**config.mk**
```make
export PLATFORM = ihp-sg13g2
export DESIGN_NAME = binary_to_excess3
export DESIGN_NICKNAME = d
export VERILOG_FILES = /design/src/rtl/binary_to_excess3.sv
export SDC_FILE = /design/constraint.sdc
export NUM_CORES = 1
export LEC_CHECK = 0
export BUFFER_PORTS_ARGS = -buffer_cell sg13g2_buf_2
export CAP_MARGIN = 10
export CORE_AREA = 18 18 81 84
export CTS_BUF_LIST = sg13g2_buf_4 sg13g2_buf_8
export DETAILED_ROUTE_END_ITERATION = 7
export DIE_AREA = 0 0 99 102
export PLACE_DENSITY = 0.3
export SYNTH_ARGS = -nofsm -noshare
export SYNTH_HDL_FRONTEND = slang
export SYNTH_SLANG_ARGS = --single-unit
```
**constraint.sdc**
```tcl
create_clock -name clk -period 1.1 [get_ports clk]
set_input_delay 0.22 -clock clk [delete_from_list [all_inputs] [get_ports clk]]
set_output_delay 0.22 -clock clk [all_outputs]
set_load 0.02 [all_outputs]
```
**src/rtl/binary_to_excess3.sv**
```systemverilog
// Registered binary-to-Excess-3 converter: each 4-bit nibble becomes (nibble + 3) mod 16,
// with per-nibble carry-out and BCD-range flags, one-cycle latency, valid-qualified.
module binary_to_excess3 #(
    parameter int NIBBLES = 1
) (
    input  logic                   clk,
    input  logic                   rst,
    input  logic [4*NIBBLES-1:0]   B_IN,
    input  logic                   in_valid,
    output logic [4*NIBBLES-1:0]   EX_OUT,
    output logic                   out_valid,
    output logic [NIBBLES-1:0]     carry,
    output logic [NIBBLES-1:0]     bcd_ok
);

    logic [4*NIBBLES-1:0] ex_d,    ex_q;
    logic [NIBBLES-1:0]   carry_d, carry_q;
    logic [NIBBLES-1:0]   bcd_d,   bcd_q;
    logic                 valid_q;

    // Each nibble gets its own 5-bit adder so no carry can leak into the next digit.
    for (genvar k = 0; k < NIBBLES; k++) begin : g_nibble
        logic [4:0] sum;
        assign sum              = {1'b0, B_IN[4*k +: 4]} + 5'd3;
        assign ex_d[4*k +: 4]   = sum[3:0];
        assign carry_d[k]       = sum[4];
        assign bcd_d[k]         = (B_IN[4*k +: 4] <= 4'd9);
    end

    // NOTE: non-blocking assignments in sequential logic so every register samples
    // pre-edge values; data registers load only when in_valid, otherwise they hold.
    always_ff @(posedge clk or posedge rst) begin
        if (rst) begin
            ex_q    <= '0;
            carry_q <= '0;
            bcd_q   <= '0;
            valid_q <= 1'b0;
        end else begin
            valid_q <= in_valid;
            if (in_valid) begin
                ex_q    <= ex_d;
                carry_q <= carry_d;
                bcd_q   <= bcd_d;
            end
        end
    end

    assign EX_OUT    = ex_q;
    assign carry     = carry_q;
    assign bcd_ok    = bcd_q;
    assign out_valid = valid_q;

endmodule

```
==> flow_summary.toml <==
[outcome]
status = "complete, no violations"

[pwr]
p_switching_uw = 107
clock_power_share = 0.267
pwr_density_cell_nw_per_um2 = 865
finalPower_uw = 608
p_int_uw = 501
switching_share = 0.175
seqPwrFrac = 0.616
leakagePower_nw = 207
comb_power_share = 0.117
ir_drop_mv = 1.52

[timing]
hold_viol = 0
rsz0062_at_grt = "false"
worst_pin_slew_ns = 0.199
period_minus_slack_ns = 0.678
drv_fanout = 0
clock_skew_ns = 0
fmax_mhz = 1470
hold_slack_ns = 0.169
finalCritPeriodShare = 0.617
setup_violations = 0
fin_ws_ns = 0.422
max_slew_margin = 0.921
setup_tns_ns = 0
slew_viol_final = 0

[floorplanning]
taps = 0
fp-row-count = 17
coreArea_sq_um = 4010
dieHeight_um = 102
start_util = 0.134
die-area_sq_um = 10100
die_w_um = 99
io_pins = 14

[finish]
stdcell_count = 43
final_core_util = 0.175
n_antenna_cell = 0
synthToLayoutAreaGrowth_pct = 30.7
nets = 51
seqCellArea_sq_um = 343
final_common_cell = "buf_2"
fill_cells = 304
design_area_sq_um = 702
final_cell_mix = "13 x buf_2, 7 x dfrbpq_1, 4 x o21ai_1"
multi_input_area_sq_um = 174
drive_above_1_share = 0.395

[detailed_routing]
viasPerCell = 5.30
drt_iter0_drc = 6
routedWlPerCell_um = 25.6
drc = 0
metal2_length_um = 571
top_layer = "Metal3"
route.metal4.wl_um = 0
routed_wl_um = 1100
wl_metal3_um = 529
dr_total_vias = 228
dr.pass1.iters = 2
final_antenna_net_count = 0

[global_routing]
antenna_found_initial = 0
grt_usage = 0.0177
grt_pass1_wl_um = 1760
grt_max_degree = 9
grt-ovfl-total = 0
grt_pass1_vias = 260

[clocking]
cts.hold.buffers_added = 0
cts_buffer_depth = 2
cts_tree = "built"
numCtsBuffers = 3
htree_levels = 1
postCtsSetupBuffers = 0
clock-sinks = 7
clkTransAtPathRegs_ns = 0.03
clock_latency_ns = 0.16
cts_root_buffer = "buf_4"
cts_resized = 0

[synthesis]
synth_top_cell_by_area = "dfrbpq_1"
synth_nets = 33
synthCells = 26
synth_top_area_frac = 0.639
ys_warn_count = 1
seq_area_frac_synth = 0.639
syn_area_per_cell_sq_um = 20.7
synth_top_cells_by_area = "dfrbpq_1 64%, mux2_1 6.8%, o21ai_1 6.8%, a21oi_1 3.4%, nor2_1 2.7%"
ys_ff_latch = 7
synthDistinctLibCells = 13
syn_area_sq_um = 537

[critical_path]
start_kind = "flip-flop"
crit_buf_inv = 1
crit_chain = "buf_2"
critical_path_class = "reg -> out"
cp_max_fo = 2
crit_family = "flip-flops"
critPathSlowestCell = "dfrbpq_1"
worstSetupEndpointType = "output pin"
cpPeakStageDelay_ns = 0.19
critical_path_arrival_ns = 0.46
cp.required_ns = 0.88

[worst_hold_path]
hold_path_class = "in -> reg"

[placed_design]
dp_slack_ns = 0.289
postPlaceCellArea_sq_um = 653
dp_hpwl_um = 914
io_buffer_count = 13
dp.cells = 39
gp_congestion = 0.490

[flow_run]
drv_cap = 0
[synthesized netlist by cell type]
cell,count
a21oi_1,2
buf_2,1
dfrbpq_1,7
inv_1,2
mux2_1,2
nand2_1,1
nand2b_1,1
nand3_1,1
nor2_1,2
o21ai_1,4
or3_2,1
xnor2_1,1
xor2_1,1
[worst paths after layout]
check	depth (start not counted)	to	slack (ns)	startpoint
worst min register to register	2	EX_OUT[2]	0.29	EX_OUT[2]
max in group asynchronous	2	EX_OUT[3]	0.66	rst
worst max-delay path	1	EX_OUT[1]	0.42	EX_OUT[1]
worst max register to register	2	carry	0.69	carry
min in group asynchronous	2	EX_OUT[2]	0.42	rst
worst min-delay path	1	out_valid	0.17	in_valid
[layout make-up]
| cell class | instances | share of cell area |
|---|---|---|
| clock inverter | 1 | 0.00775 |
| inverter | 2 | 0.0155 |
| clock buffer | 3 | 0.0620 |
| multi-input combinational | 16 | 0.248 |
| sequential | 7 | 0.488 |
| timing repair buffer | 14 | 0.178 |
[power groups by stage]
stage / sequential, mW / combinational, mW / clock [mW]
detailed placement: 0.378 / 0.0734 / 0
floorplan: 0.391 / 0.0242 / 0
CTS: 0.375 / 0.0733 / 0.168
global route: 0.377 / 0.0795 / 0.185
finish: 0.374 / 0.0710 / 0.162
global placement: 0.378 / 0.0747 / 0
[layer usage]
layer,global-route usage,vias to the layer above
Metal5,0,-
Metal1,-,129
Metal3,0.0282,0
Metal4,0,0
Metal2,0.0442,99
[registers in the layout (all words and copies together) (netlist names)]
register   flops
EX_OUT         4
bcd_ok         1
carry          1
out_valid      1
[logic make-up after synthesis]
family	share of synthesized area
flops	0.639
compound gates	0.101
simple gates	0.101
buf+inv	0.0372
xor+xnor	0.0541
mux	0.0676
Note: power is estimated with default switching activity, not from simulation.
